## src/rtl/reg_bus_pkg.sv

```systemverilog
// Shared definitions for the register-bus master.
// Contents: FSM state encoding, default phase timings, the register-address
// map of the attached register block, and a helper that formats a 5-bit
// register select as an 8-bit bus word.
package reg_bus_pkg;

  typedef enum logic [3:0] {
    IDLE    = 4'd0,
    A_SETUP = 4'd1,
    A_PULSE = 4'd2,
    A_HOLD  = 4'd3,
    D_SETUP = 4'd4,
    D_PULSE = 4'd5,
    D_HOLD  = 4'd6,
    RD_WAIT = 4'd7,
    RESP    = 4'd8
  } state_e;

  localparam int unsigned DEF_SETUP_CYC   = 1;
  localparam int unsigned DEF_PULSE_CYC   = 2;
  localparam int unsigned DEF_HOLD_CYC    = 1;
  localparam int unsigned DEF_RD_WAIT_CYC = 2;

  // Width of the shared phase down-counter.
  localparam int unsigned TIMER_W = 8;

  // Register map of the attached register block.
  localparam logic [4:0] REG_CTRL   = 5'h00;
  localparam logic [4:0] REG_STATUS = 5'h01;
  localparam logic [4:0] REG_TXDATA = 5'h03;
  localparam logic [4:0] REG_RXDATA = 5'h09;
  localparam logic [4:0] REG_LAST   = 5'h1F;

  // During the address phase the select occupies [4:0] and [7:5] are zero.
  function automatic logic [7:0] addr_word(input logic [4:0] addr);
    return {3'b000, addr};
  endfunction

endpackage

```

## src/rtl/reg_bus_phase_timer.sv

```systemverilog
// Loadable down-counter with a done flag, shared by every timed FSM state.
// Ports:
//   i_clk      clock, rising edge
//   i_rst      synchronous active-high reset (count -> 0)
//   i_load     reload the counter with i_load_val this edge
//   i_load_val value to load (phase length minus one)
//   o_done     high while the count is zero, i.e. the last cycle of a phase
module reg_bus_phase_timer #(
  parameter int unsigned W = 8
) (
  input  logic         i_clk,
  input  logic         i_rst,
  input  logic         i_load,
  input  logic [W-1:0] i_load_val,
  output logic         o_done
);

  logic [W-1:0] r_count;

  // Reload on phase entry, otherwise count down and rest at zero.
  always_ff @(posedge i_clk) begin
    if (i_rst) begin
      r_count <= '0;
    end else if (i_load) begin
      r_count <= i_load_val;
    end else if (r_count != '0) begin
      r_count <= r_count - W'(1);
    end else begin
      r_count <= r_count;
    end
  end

  assign o_done = (r_count == '0);

endmodule

```

## src/rtl/reg_bus_master.sv

```systemverilog
// Register-bus master: turns single read/write commands into a multiplexed
// address/data strobe sequence towards a register block, skipping the address
// phase when the target register was the last one addressed.
// Ports:
//   CLK, RST                   clock and synchronous active-high reset
//   CMD_VALID/READY            command handshake (READY only in IDLE)
//   CMD_WRITE/ADDR/DATA        command fields, captured on acceptance
//   CACHE_INV                  invalidates the last-address cache
//   RSP_VALID/RSP_DATA         one-cycle completion pulse, read data (0 for writes)
//   BUS_ADDR_OR_DATA           1 = address phase, 0 = data phase
//   BUS_WRITE                  write strobe
//   BUS_DATA_OUT               bus data / address word
//   BUS_DATA_IN                readback from the register block
module reg_bus_master
  import reg_bus_pkg::*;
#(
  parameter int unsigned SETUP_CYC   = DEF_SETUP_CYC,
  parameter int unsigned PULSE_CYC   = DEF_PULSE_CYC,
  parameter int unsigned HOLD_CYC    = DEF_HOLD_CYC,
  parameter int unsigned RD_WAIT_CYC = DEF_RD_WAIT_CYC
) (
  input  logic       CLK,
  input  logic       RST,
  input  logic       CMD_VALID,
  output logic       CMD_READY,
  input  logic       CMD_WRITE,
  input  logic [4:0] CMD_ADDR,
  input  logic [7:0] CMD_DATA,
  input  logic       CACHE_INV,
  output logic       RSP_VALID,
  output logic [7:0] RSP_DATA,
  output logic       BUS_ADDR_OR_DATA,
  output logic       BUS_WRITE,
  output logic [7:0] BUS_DATA_OUT,
  input  logic [7:0] BUS_DATA_IN
);

  state_e             r_state;
  state_e             w_state_next;
  logic               r_cmd_write;
  logic [4:0]         r_cmd_addr;
  logic [7:0]         r_cmd_data;
  logic [4:0]         r_cache_addr;
  logic               r_cache_vld;
  logic               r_bus_aod;
  logic               r_bus_write;
  logic [7:0]         r_bus_data;
  logic               r_rsp_valid;
  logic [7:0]         r_rsp_data;
  logic               w_accept;
  logic               w_hit;
  logic               w_done;
  logic               w_load;
  logic [TIMER_W-1:0] w_load_val;
  logic [4:0]         w_cur_addr;
  logic [7:0]         w_cur_data;
  logic               w_bus_aod_next;
  logic               w_bus_write_next;
  logic [7:0]         w_bus_data_next;

  assign CMD_READY = (r_state == IDLE) && !RST;
  assign w_accept  = CMD_READY && CMD_VALID;
  assign w_hit     = r_cache_vld && (CMD_ADDR == r_cache_addr);

  // On the acceptance edge the capture registers are not loaded yet, so the
  // bus word for the first phase comes straight from the command inputs.
  assign w_cur_addr = (r_state == IDLE) ? CMD_ADDR : r_cmd_addr;
  assign w_cur_data = (r_state == IDLE) ? CMD_DATA : r_cmd_data;

  // Every state change reloads the shared phase timer.
  assign w_load = (w_state_next != r_state);

  reg_bus_phase_timer #(
    .W (TIMER_W)
  ) u_timer (
    .i_clk      (CLK),
    .i_rst      (RST),
    .i_load     (w_load),
    .i_load_val (w_load_val),
    .o_done     (w_done)
  );

  // Next-state logic; timed states advance on the last cycle of their phase.
  always_comb begin
    w_state_next = r_state;
    case (r_state)
      IDLE: begin
        if (w_accept) begin
          if (w_hit) begin
            w_state_next = CMD_WRITE ? D_SETUP : RD_WAIT;
          end else begin
            w_state_next = A_SETUP;
          end
        end else begin
          w_state_next = IDLE;
        end
      end
      A_SETUP: w_state_next = w_done ? A_PULSE : A_SETUP;
      A_PULSE: w_state_next = w_done ? A_HOLD  : A_PULSE;
      A_HOLD: begin
        if (w_done) begin
          w_state_next = r_cmd_write ? D_SETUP : RD_WAIT;
        end else begin
          w_state_next = A_HOLD;
        end
      end
      D_SETUP: w_state_next = w_done ? D_PULSE : D_SETUP;
      D_PULSE: w_state_next = w_done ? D_HOLD  : D_PULSE;
      D_HOLD:  w_state_next = w_done ? RESP    : D_HOLD;
      RD_WAIT: w_state_next = w_done ? RESP    : RD_WAIT;
      RESP:    w_state_next = IDLE;
      default: w_state_next = IDLE;
    endcase
  end

  // Phase length minus one for the state being entered.
  always_comb begin
    w_load_val = '0;
    case (w_state_next)
      A_SETUP, D_SETUP: w_load_val = TIMER_W'(SETUP_CYC - 1);
      A_PULSE, D_PULSE: w_load_val = TIMER_W'(PULSE_CYC - 1);
      A_HOLD,  D_HOLD:  w_load_val = TIMER_W'(HOLD_CYC - 1);
      RD_WAIT:          w_load_val = TIMER_W'(RD_WAIT_CYC - 1);
      default:          w_load_val = '0;
    endcase
  end

  // Bus values for the upcoming state; registered below so they are glitch-free.
  always_comb begin
    w_bus_aod_next   = 1'b0;
    w_bus_write_next = 1'b0;
    w_bus_data_next  = r_bus_data;
    case (w_state_next)
      A_SETUP, A_HOLD: begin
        w_bus_aod_next  = 1'b1;
        w_bus_data_next = addr_word(w_cur_addr);
      end
      A_PULSE: begin
        w_bus_aod_next   = 1'b1;
        w_bus_write_next = 1'b1;
        w_bus_data_next  = addr_word(w_cur_addr);
      end
      D_SETUP, D_HOLD: begin
        w_bus_data_next = w_cur_data;
      end
      D_PULSE: begin
        w_bus_write_next = 1'b1;
        w_bus_data_next  = w_cur_data;
      end
      default: begin
        w_bus_data_next = r_bus_data;
      end
    endcase
  end

  // State, captured command, registered bus and response outputs.
  always_ff @(posedge CLK) begin
    if (RST) begin
      r_state     <= IDLE;
      r_cmd_write <= 1'b0;
      r_cmd_addr  <= 5'h00;
      r_cmd_data  <= 8'h00;
      r_bus_aod   <= 1'b0;
      r_bus_write <= 1'b0;
      r_bus_data  <= 8'h00;
      r_rsp_valid <= 1'b0;
      r_rsp_data  <= 8'h00;
    end else begin
      r_state     <= w_state_next;
      r_bus_aod   <= w_bus_aod_next;
      r_bus_write <= w_bus_write_next;
      r_bus_data  <= w_bus_data_next;
      r_rsp_valid <= (w_state_next == RESP);
      if (w_accept) begin
        r_cmd_write <= CMD_WRITE;
        r_cmd_addr  <= CMD_ADDR;
        r_cmd_data  <= CMD_DATA;
      end else begin
        r_cmd_write <= r_cmd_write;
        r_cmd_addr  <= r_cmd_addr;
        r_cmd_data  <= r_cmd_data;
      end
      if ((r_state == RD_WAIT) && (w_state_next == RESP)) begin
        r_rsp_data <= BUS_DATA_IN;
      end else if ((r_state == D_HOLD) && (w_state_next == RESP)) begin
        r_rsp_data <= 8'h00;
      end else begin
        r_rsp_data <= r_rsp_data;
      end
    end
  end

  // Last-address cache; an invalidate beats a simultaneous A_HOLD fill.
  always_ff @(posedge CLK) begin
    if (RST) begin
      r_cache_addr <= 5'h00;
      r_cache_vld  <= 1'b0;
    end else if (CACHE_INV) begin
      r_cache_addr <= r_cache_addr;
      r_cache_vld  <= 1'b0;
    end else if ((r_state == A_HOLD) && w_done) begin
      r_cache_addr <= r_cmd_addr;
      r_cache_vld  <= 1'b1;
    end else begin
      r_cache_addr <= r_cache_addr;
      r_cache_vld  <= r_cache_vld;
    end
  end

  assign BUS_ADDR_OR_DATA = r_bus_aod;
  assign BUS_WRITE        = r_bus_write;
  assign BUS_DATA_OUT     = r_bus_data;
  assign RSP_VALID        = r_rsp_valid;
  assign RSP_DATA         = r_rsp_data;

endmodule

```

## config.mk

```make
export PLATFORM = asap7
export DESIGN_NAME = reg_bus_master
export DESIGN_NICKNAME = d
export VERILOG_FILES = /design/src/rtl/reg_bus_pkg.sv /design/src/rtl/reg_bus_phase_timer.sv /design/src/rtl/reg_bus_master.sv
export SDC_FILE = /design/constraint.sdc
export NUM_CORES = 1
export LEC_CHECK = 0
export BUFFER_PORTS_ARGS = -buffer_cell BUFx2_ASAP7_75t_R
export CORE_ASPECT_RATIO = 1.5
export CORE_UTILIZATION = 40
export CORNER = BC
export CTS_BUF_LIST = BUFx8_ASAP7_75t_R
export DETAILED_ROUTE_END_ITERATION = 6
export GPL_TIMING_DRIVEN = 0
export PLACE_DENSITY_LB_ADDON = 0.08
export SYNTH_ARGS = -nofsm -noshare
export SYNTH_HDL_FRONTEND = slang
export SYNTH_SLANG_ARGS = --single-unit
```

## constraint.sdc

```tcl
# times in ps, capacitances in fF
create_clock -name CLK -period 299 [get_ports CLK]
set_clock_uncertainty 20 [all_clocks]
set_input_delay 44.85 -clock CLK [delete_from_list [all_inputs] [get_ports CLK]]
set_output_delay 44.85 -clock CLK [all_outputs]
set_load 2 [all_outputs]
```

## asap7_excerpts/config.mk

```make
# Excerpt of asap7/config.mk
# A value set with ?= is a default, which the design's own settings replace.
export DONT_USE_CELLS          = *x1p*_ASAP7* *xp*_ASAP7*
export DONT_USE_CELLS          += SDF* ICG*
export IO_PLACER_H             ?= M4
export IO_PLACER_V             ?= M5
export PLACE_DENSITY ?= 0.60
export MIN_ROUTING_LAYER       ?= M2
export MIN_CLK_ROUTING_LAYER   ?= M4
export MAX_ROUTING_LAYER       ?= M7
```

## asap7_excerpts/tech.lef

```lef
# Excerpt of asap7/lef/asap7_tech_1x_201209.lef
LAYER M2
  TYPE ROUTING ;
  DIRECTION HORIZONTAL ;
  WIDTH 0.018 ;
  PITCH 0.045 0.036 ;
END M2
LAYER M3
  TYPE ROUTING ;
  DIRECTION VERTICAL ;
  PITCH 0.036 ;
  WIDTH 0.018 ;
END M3
LAYER M4
  TYPE ROUTING ;
  DIRECTION HORIZONTAL ;
  PITCH 0.048 ;
  WIDTH 0.024 ;
END M4
LAYER M5
  TYPE ROUTING ;
  DIRECTION VERTICAL ;
  PITCH 0.048 ;
  WIDTH 0.024 ;
END M5
LAYER M6
  TYPE ROUTING ;
  DIRECTION HORIZONTAL ;
  PITCH 0.064 ;
  WIDTH 0.032 ;
END M6
LAYER M7
  TYPE ROUTING ;
  DIRECTION VERTICAL ;
  PITCH 0.064 ;
  WIDTH 0.032 ;
  TYPE ROUTING ;
  DIRECTION VERTICAL ;
END M7
# Excerpt of asap7/lef/asap7sc7p5t_28_R_1x_220121a.lef
SITE asap7sc7p5t
  CLASS CORE ;
  SIZE 0.054 BY 0.270 ;
END asap7sc7p5t
```

## asap7_excerpts/setRC.tcl

```tcl
# Excerpt of asap7/setRC.tcl
# Resistance in kohm and capacitance in fF, per um of wire. Final timing uses extracted values instead.
set_layer_rc -layer M2 -resistance 4.62311E-02 -capacitance 1.84542E-01
set_layer_rc -layer M3 -resistance 3.63251E-02 -capacitance 1.53955E-01
set_layer_rc -layer M4 -resistance 2.03083E-02 -capacitance 1.89434E-01
set_layer_rc -layer M5 -resistance 1.93005E-02 -capacitance 1.71593E-01
set_layer_rc -layer M6 -resistance 1.18619E-02 -capacitance 1.76146E-01
set_layer_rc -layer M7 -resistance 1.25311E-02 -capacitance 1.47030E-01
set_wire_rc -signal -resistance 3.23151E-02 -capacitance 1.73323E-01
set_wire_rc -clock -resistance 5.13971E-02 -capacitance 1.44549E-01
```

## asap7_excerpts/cells.lib

```liberty
/* Parts of the Liberty data used for synthesis and timing (excerpt, values as in the source). It
   holds, for a selection of cell families, the type with the most instances after synthesis. It
   also covers part of the worst setup path after synthesis. Delay tables are given for some arcs of
   that path, cut to the rows and columns near its slews and loads. The other tables are samples,
   cut to their first index points. All files have the units and conditions of the first. Other
   cells, attributes and tables are omitted. */
/* asap7/lib/NLDM/asap7sc7p5t_INVBUF_RVT_FF_nldm_220122.lib.gz */
library (asap7sc7p5t_INVBUF_RVT_FF_nldm_211120) {
  delay_model : table_lookup;
  capacitive_load_unit (1,ff);
  leakage_power_unit : "1pW";
  time_unit : "1ps";
  voltage_unit : "1V";
  nom_temperature : 0;
  nom_voltage : 0.77;
  operating_conditions (PVT_0P77V_0C) {
    process : 1;
    temperature : 0;
    voltage : 0.77;
  }
  lu_table_template (delay_template_7x7_x1) {
    variable_1 : input_net_transition;
    variable_2 : total_output_net_capacitance;
  }
  cell (BUFx6f_ASAP7_75t_R) {
    area : 0.1458;
    pin (Y) {
      direction : output;
      function : "A";
      timing () {
        related_pin : "A";
        timing_sense : positive_unate;
        timing_type : combinational;
        cell_rise (delay_template_7x7_x1) {
          index_1 ("5, 10, 20");
          index_2 ("5.76, 11.52");
          values ( \
            "12.8783, 15.8158", \
            "14.4453, 17.3573", \
            "17.0001, 19.9247" \
          );
        }
      }
    }
    pin (A) {
      direction : input;
      capacitance : 1.33316;
    }
  }
  cell (INVx1_ASAP7_75t_R) {
    area : 0.04374;
    leakage_power () {
      value : 32.6162;
    }
    pin (Y) {
      direction : output;
      function : "!A";
    }
    pin (A) {
      direction : input;
      capacitance : 0.683716;
    }
  }
}
/* asap7/lib/NLDM/asap7sc7p5t_OA_RVT_FF_nldm_211120.lib.gz */
library (asap7sc7p5t_OA_RVT_FF_nldm_211120) {
  lu_table_template (delay_template_7x7_x1) {
    variable_1 : input_net_transition;
    variable_2 : total_output_net_capacitance;
  }
  power_lut_template (power_template_7x7_x1) {
    variable_1 : input_transition_time;
    variable_2 : total_output_net_capacitance;
  }
  cell (OA21x2_ASAP7_75t_R) {
    area : 0.10206;
    leakage_power () {
      value : 118.393;
    }
    pin (Y) {
      direction : output;
      function : "(A1 * B) + (A2 * B)";
      timing () {
        related_pin : "A1";
        timing_sense : positive_unate;
        timing_type : combinational;
        cell_rise (delay_template_7x7_x1) {
          index_1 ("5, 10, 20");
          index_2 ("1.44, 2.88");
          values ( \
            "15.7801, 18.3333", \
            "17.2546, 19.8084", \
            "20.0816, 22.6091" \
          );
        }
      }
      internal_power () {
        related_pin : "B";
        when : "(!A1 * A2)";
        rise_power (power_template_7x7_x1) {
          index_1 ("5, 10");
          index_2 ("1.44, 2.88, 5.76");
          values ( \
            "0.2211, 0.231332, 0.242734", \
            "0.215092, 0.224645, 0.236653" \
          );
        }
      }
    }
    pin (A1) {
      direction : input;
      capacitance : 0.618357;
    }
    pin (A2) {
      direction : input;
      capacitance : 0.64849;
    }
    pin (B) {
      direction : input;
      capacitance : 0.636321;
    }
  }
}
/* asap7/lib/NLDM/asap7sc7p5t_SIMPLE_RVT_FF_nldm_211120.lib.gz */
library (asap7sc7p5t_SIMPLE_RVT_FF_nldm_250407) {
  lu_table_template (delay_template_7x7) {
    variable_1 : input_net_transition;
    variable_2 : total_output_net_capacitance;
  }
  cell (AND3x1_ASAP7_75t_R) {
    area : 0.08748;
    cell_leakage_power : 64.4823;
    leakage_power () {
      value : 64.4823;
    }
    pin (Y) {
      direction : output;
      function : "(A * B * C)";
    }
    pin (A) {
      direction : input;
      capacitance : 0.653322;
    }
    pin (B) {
      direction : input;
      capacitance : 0.612447;
    }
    pin (C) {
      direction : input;
      capacitance : 0.645417;
    }
  }
  cell (AND4x1_ASAP7_75t_R) {
    area : 0.10206;
    pin (Y) {
      direction : output;
      function : "(A * B * C * D)";
      timing () {
        related_pin : "B";
        timing_sense : positive_unate;
        timing_type : combinational;
        cell_rise (delay_template_7x7) {
          index_1 ("10, 20, 40");
          index_2 ("2.88, 5.76, 11.52");
          values ( \
            "28.9659, 37.358, 52.9047", \
            "30.9288, 39.3194, 54.8652", \
            "34.2178, 42.7747, 58.3775" \
          );
        }
      }
    }
    pin (A) {
      direction : input;
      capacitance : 0.65759;
    }
    pin (B) {
      direction : input;
      capacitance : 0.613859;
    }
    pin (C) {
      direction : input;
      capacitance : 0.612111;
    }
    pin (D) {
      direction : input;
      capacitance : 0.630056;
    }
  }
  cell (NAND2x1_ASAP7_75t_R) {
    area : 0.08748;
    cell_leakage_power : 73.0228;
    leakage_power () {
      value : 73.0228;
    }
    pin (Y) {
      direction : output;
      function : "(!A) + (!B)";
      timing () {
        related_pin : "A";
        timing_sense : negative_unate;
        timing_type : combinational;
        cell_fall (delay_template_7x7) {
          index_1 ("20, 40, 80");
          index_2 ("1.44, 2.88");
          values ( \
            "9.55224, 12.9468", \
            "11.3913, 15.4823", \
            "13.2663, 18.6856" \
          );
        }
      }
    }
    pin (A) {
      direction : input;
      capacitance : 1.07898;
    }
    pin (B) {
      direction : input;
      capacitance : 1.08055;
    }
  }
  cell (OR3x1_ASAP7_75t_R) {
    area : 0.08748;
    pin (Y) {
      direction : output;
      function : "(A) + (B) + (C)";
      timing () {
        related_pin : "B";
        timing_sense : positive_unate;
        timing_type : combinational;
        cell_fall (delay_template_7x7) {
          index_1 ("10, 20");
          index_2 ("0.72, 1.44");
          values ( \
            "20.2748, 22.8326", \
            "22.4748, 25.0305" \
          );
        }
      }
    }
    pin (A) {
      direction : input;
      capacitance : 0.653695;
    }
    pin (B) {
      direction : input;
      capacitance : 0.613187;
    }
    pin (C) {
      direction : input;
      capacitance : 0.646268;
    }
  }
}
/* asap7/lib/NLDM/asap7sc7p5t_SEQ_RVT_FF_nldm_220123.lib */
library (asap7sc7p5t_SEQ_RVT_FF_nldm_220123) {
  power_lut_template (passive_power_template_7x1) {
    variable_1 : input_transition_time;
  }
  cell (DFFHQNx1_ASAP7_75t_R) {
    area : 0.2916;
    leakage_power () {
      value : 150.698;
    }
    pin (QN) {
      direction : output;
      function : "IQN";
    }
    pin (CLK) {
      direction : input;
      capacitance : 0.52201;
      internal_power () {
        when : "(!D * !QN)";
        fall_power (passive_power_template_7x1) {
          index_1 ("5, 10, 20");
          values ( \
            "0.729938, 0.724046, 0.718802" \
          );
        }
      }
    }
    pin (D) {
      direction : input;
      capacitance : 0.62135;
    }
    ff (IQN,IQNN) {
      clocked_on : "CLK";
      next_state : "!D";
    }
  }
}
```

* Use of the excerpt's cells after synthesis
** Instances and area
- DFFHQNx1 :: count 50, area of all instances 14.580 um^2
- INVx1 :: count 43, area of all instances 1.881 um^2
- OA21x2 :: count 31, area of all instances 3.164 um^2
- NAND2x1 :: count 25, area of all instances 2.187 um^2
- AND3x1 :: count 19, area of all instances 1.662 um^2
- OR3x1 :: count 18, area of all instances 1.575 um^2
- BUFx6f :: count 4, area of all instances 0.583 um^2
- AND4x1 :: count 4, area of all instances 0.408 um^2
- types not in the excerpt (23) :: count 107, area of all instances 11.314 um^2
- total :: count 301, area of all instances 37.354 um^2

* Cell delays on the worst setup path before layout
No wires, ideal clock.
** Start of the path
- Path kind :: flip-flop to flip-flop
- Launch clock arrival :: 0.0 ps
** Arcs
- DFFHQNx1 :: arc CLK->QN, edges rise->rise, input slew 0.0 ps, load 4.26 fF, cell delay 45.4 ps, output arrival 45.4 ps
- AND4x1 :: arc B->Y, edges rise->rise, input slew 33.6 ps, load 2.94 fF, cell delay 33.4 ps, output arrival 78.7 ps
- NAND2x1 :: arc A->Y, edges rise->fall, input slew 23.8 ps, load 2.47 fF, cell delay 12.4 ps, output arrival 91.2 ps
- OR3x1 :: arc B->Y, edges fall->fall, input slew 16.8 ps, load 0.58 fF, cell delay 21.3 ps, output arrival 112.4 ps
- BUFx2 :: arc A->Y, edges fall->fall, input slew 7.9 ps, load 5.70 fF, cell delay 20.3 ps, output arrival 132.7 ps
- NAND3x1 :: arc B->Y, edges fall->rise, input slew 17.1 ps, load 1.21 fF, cell delay 14.6 ps, output arrival 147.2 ps
- AO21x2 :: arc A2->Y, edges rise->rise, input slew 18.0 ps, load 3.96 fF, cell delay 22.8 ps, output arrival 170.0 ps
- BUFx6f :: arc A->Y, edges rise->rise, input slew 16.3 ps, load 9.57 fF, cell delay 18.0 ps, output arrival 188.0 ps
- OA211x2 :: arc B->Y, edges rise->rise, input slew 13.1 ps, load 0.61 fF, cell delay 20.0 ps, output arrival 208.1 ps
- OA21x2 :: arc A1->Y, edges rise->rise, input slew 7.8 ps, load 0.62 fF, cell delay 15.1 ps, output arrival 223.2 ps
** End of the path
- Arrival :: 223.2 ps
- Required time :: 264.0 ps
- Slack :: 40.8 ps

==> metrics.md <==
| Metric | Value |
|---|---|
| Fin crit period | `273 ps` |
| CTS sink count | `50` |
| CP max-delay cell | `DFFHQNx1` |
| Setup CP Type | `register to register` |
| Die Width | `9.89 um` |
| Max stage delay on crit path | `55 ps` |
| Post-Layout Cell Count | `441` |
| Crit-path max FO | `10` |
| Worst hold slack | `0.782 ps` |
| Status | `finished clean` |
| P_leak | `between 20 and 30 nW` |
| DRC errors left | `0` |
| CTS buffer count | `5` |
| Slew Viols, Final | `0` |
| Clock share of power | `0.158` |
| Worst skew pair latency | `~38 ps` |
| Total die area | `137 um2` |
| H-tree lvl count | `2` |
| Worst ir drop on vdd | `around 0.0063 V` |
| Die height | `between 10 and 15 um` |
| Largest area contributor in the netlist | `DFFHQNx1` |
| Max Clk Rate | `3.66 GHz` |
| ANT cells | `0` |
| DR iter-0 viols | `51` |
| Ports | `46` |
| Vias per cell | `~6` |
| Synthesized net count | `327` |
| Final setup violation count | `0` |
| Total GRT Usage | `0.0677` |
| Most frequent CP cell | `OA21x2` |
| Post-DP HPWL | `543 um` |
| IO buf count | `44` |
| Synth cell types | `31` |
| Final period util | `0.913` |
| Slew HR | `0.806` |
| Reg2reg start | `r_state[1]` |
| Synthesized cell area | `37.4 um2` |
| Crit-path cells | `AND4x1 -> NAND3x1 -> OR3x2 -> OA211x2 -> AO221x2 -> BUFx6f -> OA21x2 -> OA21x2` |
| Hold_sp | `CMD_DATA[7]` |
| Crit path buf inv count | `1` |
| Via count | `2,585` |
| M2 GRT Util | `0.133` |
| Routed wire length | `slightly above 700 um` |
| Worst path top cell family by delay | `compound AO/OA/AOI/OAI gates` |
| Vias in the first global route | `2,560` |
| GRT busiest layer | `M3` |
| Synthesis-to-layout area growth | `18.8%` |
| Combinational share of power | `0.502` |
| Max-Cap Viols | `0` |
| Grt M4 use | `0.0222` |
| M3 Resource Use GR | `0.145` |
| RSZ-0062 raised after global routing | `false` |
| Floorplan Core Area | `90.9 um2` |
| Dominant cells by area after synthesis | `DFFHQNx1 39%, OA21x2 8.5%, NAND2x1 5.9%, INVx1 5.0%, OA211x2 5.0%` |
| Design internal power | `0.708 mW` |
| Yosys reg bits | `50` |
| ANT nets after route | `0` |
| Required time worst endpoint | `314 ps` |
| Initial Utilization | `0.411` |
| Total gr overflow | `0` |
| Worst setup EP type | `register` |
| Setup bufs post-CTS | `0` |
| Final hold vios | `0` |
| Clk slew on worst S/H paths | `15 ps` |
| First-pass GRT wire length | `1180 um` |
| Final Wtd Congestion | `~0.53` |
| Reg power frac | `0.340` |
| DRT Pass-1 Iters | `3` |
| Power density over the cells | `25,100 mW/mm2` |
| Root buffer cell | `BUFx8` |
| Setup TNS | `0 ps` |
| Psw | `0.404 mW` |
| Dpl cells | `~430` |
| Crit. Startpoint | `r_state[1]` |
| Layout cell share with drive strength beyond 1 | `0.420` |
| YS warnings | `1` |
| Final core occ | `0.488` |
| Fill cell count | `516` |
| Mapped Cells | `301` |
| FP Rows | `43` |
| Mean post-synth cell area | `between 0.1 and 0.15 um2` |
| Crit path launch type | `register` |
| Crit path DAT | `a little under 300 ps` |
| Sequential fraction of the synthesis area | `0.390` |
| Area share of the largest cell type after synthesis | `0.390` |
| Fin nets | `380` |
| Wirelength per Cell | `1.64 um` |
| Clock buffer depth | `2` |
| TritonCTS clock tree | `done` |
| Slew @ Worst Pin | `62.2 ps` |
| HP Class | `primary input to register` |
| Largest net degree at the start of global routing | `15` |
| Sw Ratio | `0.363` |
layout by cell type, fill, tap and decap left out, types with 9 or more instances in the layout:
cell	synthesis	layout
INVx1	43	44
AO21x1	17	17
NOR2x1	9	9
AND3x1	19	19
OA21x2	31	31
AND2x2	18	18
OR3x1	18	18
DFFHQNx1	50	50
BUFx2	11	57
OA211x2	16	16
NAND2x1	25	25
cells by family (layout without fill, tap and decap cells):
group           count (synthesis)  after routing  share of synthesized area
compound gates                 81             81                      0.235
buf+inv                        61            115                     0.0948
simple gates                  101            101                      0.245
flops                          50             50                      0.390
xor+xnor                        8              8                     0.0351
path summary, 6_finish.rpt:
kind,end,slack [ps],depth (start not counted)
max,BUS_DATA_OUT[2],26,8
min,r_cmd_data[7],0.8,2
max reg2reg,BUS_DATA_OUT[2],26,8
min reg2reg,r_cache_vld,21,1
power by group through the flow:
stage	Combinational (mW)	Sequential, mW	Clock (mW)
2_1_floorplan	0.486	0.382	0
3_3_place_gp	0.558	0.386	0
3_5_place_dp	0.561	0.387	0
4_1_cts	0.562	0.378	0.180
5_1_grt	0.586	0.381	0.186
6_report	0.558	0.378	0.176
cell usage after synthesis:
master	n
AND4x1	4
AO221x2	1
AOI211x1	2
NAND2x1	25
OA22x2	1
OR3x1	18
OR3x2	1
AOI21x1	2
OR4x1	2
AO21x2	1
XNOR2x1	2
NAND3x1	3
OA211x2	16
NOR2x1	9
BUFx2	11
BUFx6f	4
AND3x1	19
OA33x2	1
AOI22x1	1
INVx1	43
DFFHQNx1	50
OR2x2	2
INVx5	1
AO21x1	17
AND2x2	18
OA21x2	31
BUFx4f	1
OAI21x1	7
OAI22x1	1
XNOR2x2	6
INVx2	1
registers in the layout, indices dropped and copies added, names as in the netlist, 4 cells and up:
register         cells
BUS_DATA_OUT         8
RSP_DATA             8
r_cache_addr         5
r_cmd_addr           5
r_cmd_data           8
r_state              4
u_timer.r_count      8
cell type report:
type / instances / area [um2] / area share
plain buffers: 16 / 1.50 / 0.0338
clock inverters: 2 / 0.102 / 0.00230
inverters: 45 / 2.04 / 0.0460
flip-flops and latches: 50 / 14.6 / 0.329
well taps: 86 / 2.51 / 0.0565
clock buffers: 6 / 1.05 / 0.0237
multi-input cells: 190 / 19.2 / 0.433
repair buffers: 46 / 3.35 / 0.0756
per-stage QoR:
step	total power, mW	worst slack (ps)	area, um2
after detailed placement	0.948	17.4	43.1
after CTS	1.12	28.4	44.3
after global placement	0.945	17.9	43.1
after floorplan	0.868	40.8	37.4
after global routing	1.15	18.3	44.4
final	1.11	26.0	44.4
metal layers:
metal | routed length (um) | up-vias | part of all wire
M1 | - | 1103 | -
M2 | 270 | 1354 | 0.37
M3 | 372 | 99 | 0.52
M6 | 0 | 0 | 0
M5 | 33 | 0 | 0.046
M4 | 46 | 29 | 0.064
M7 | 0 | - | 0
what timing repair did:
item	CTS	global route
endpoints found under the hold margin	1	1
resized for setup	0	0
hold buffers	1	1
No activity file was read; power rests on OpenSTA's default activity.
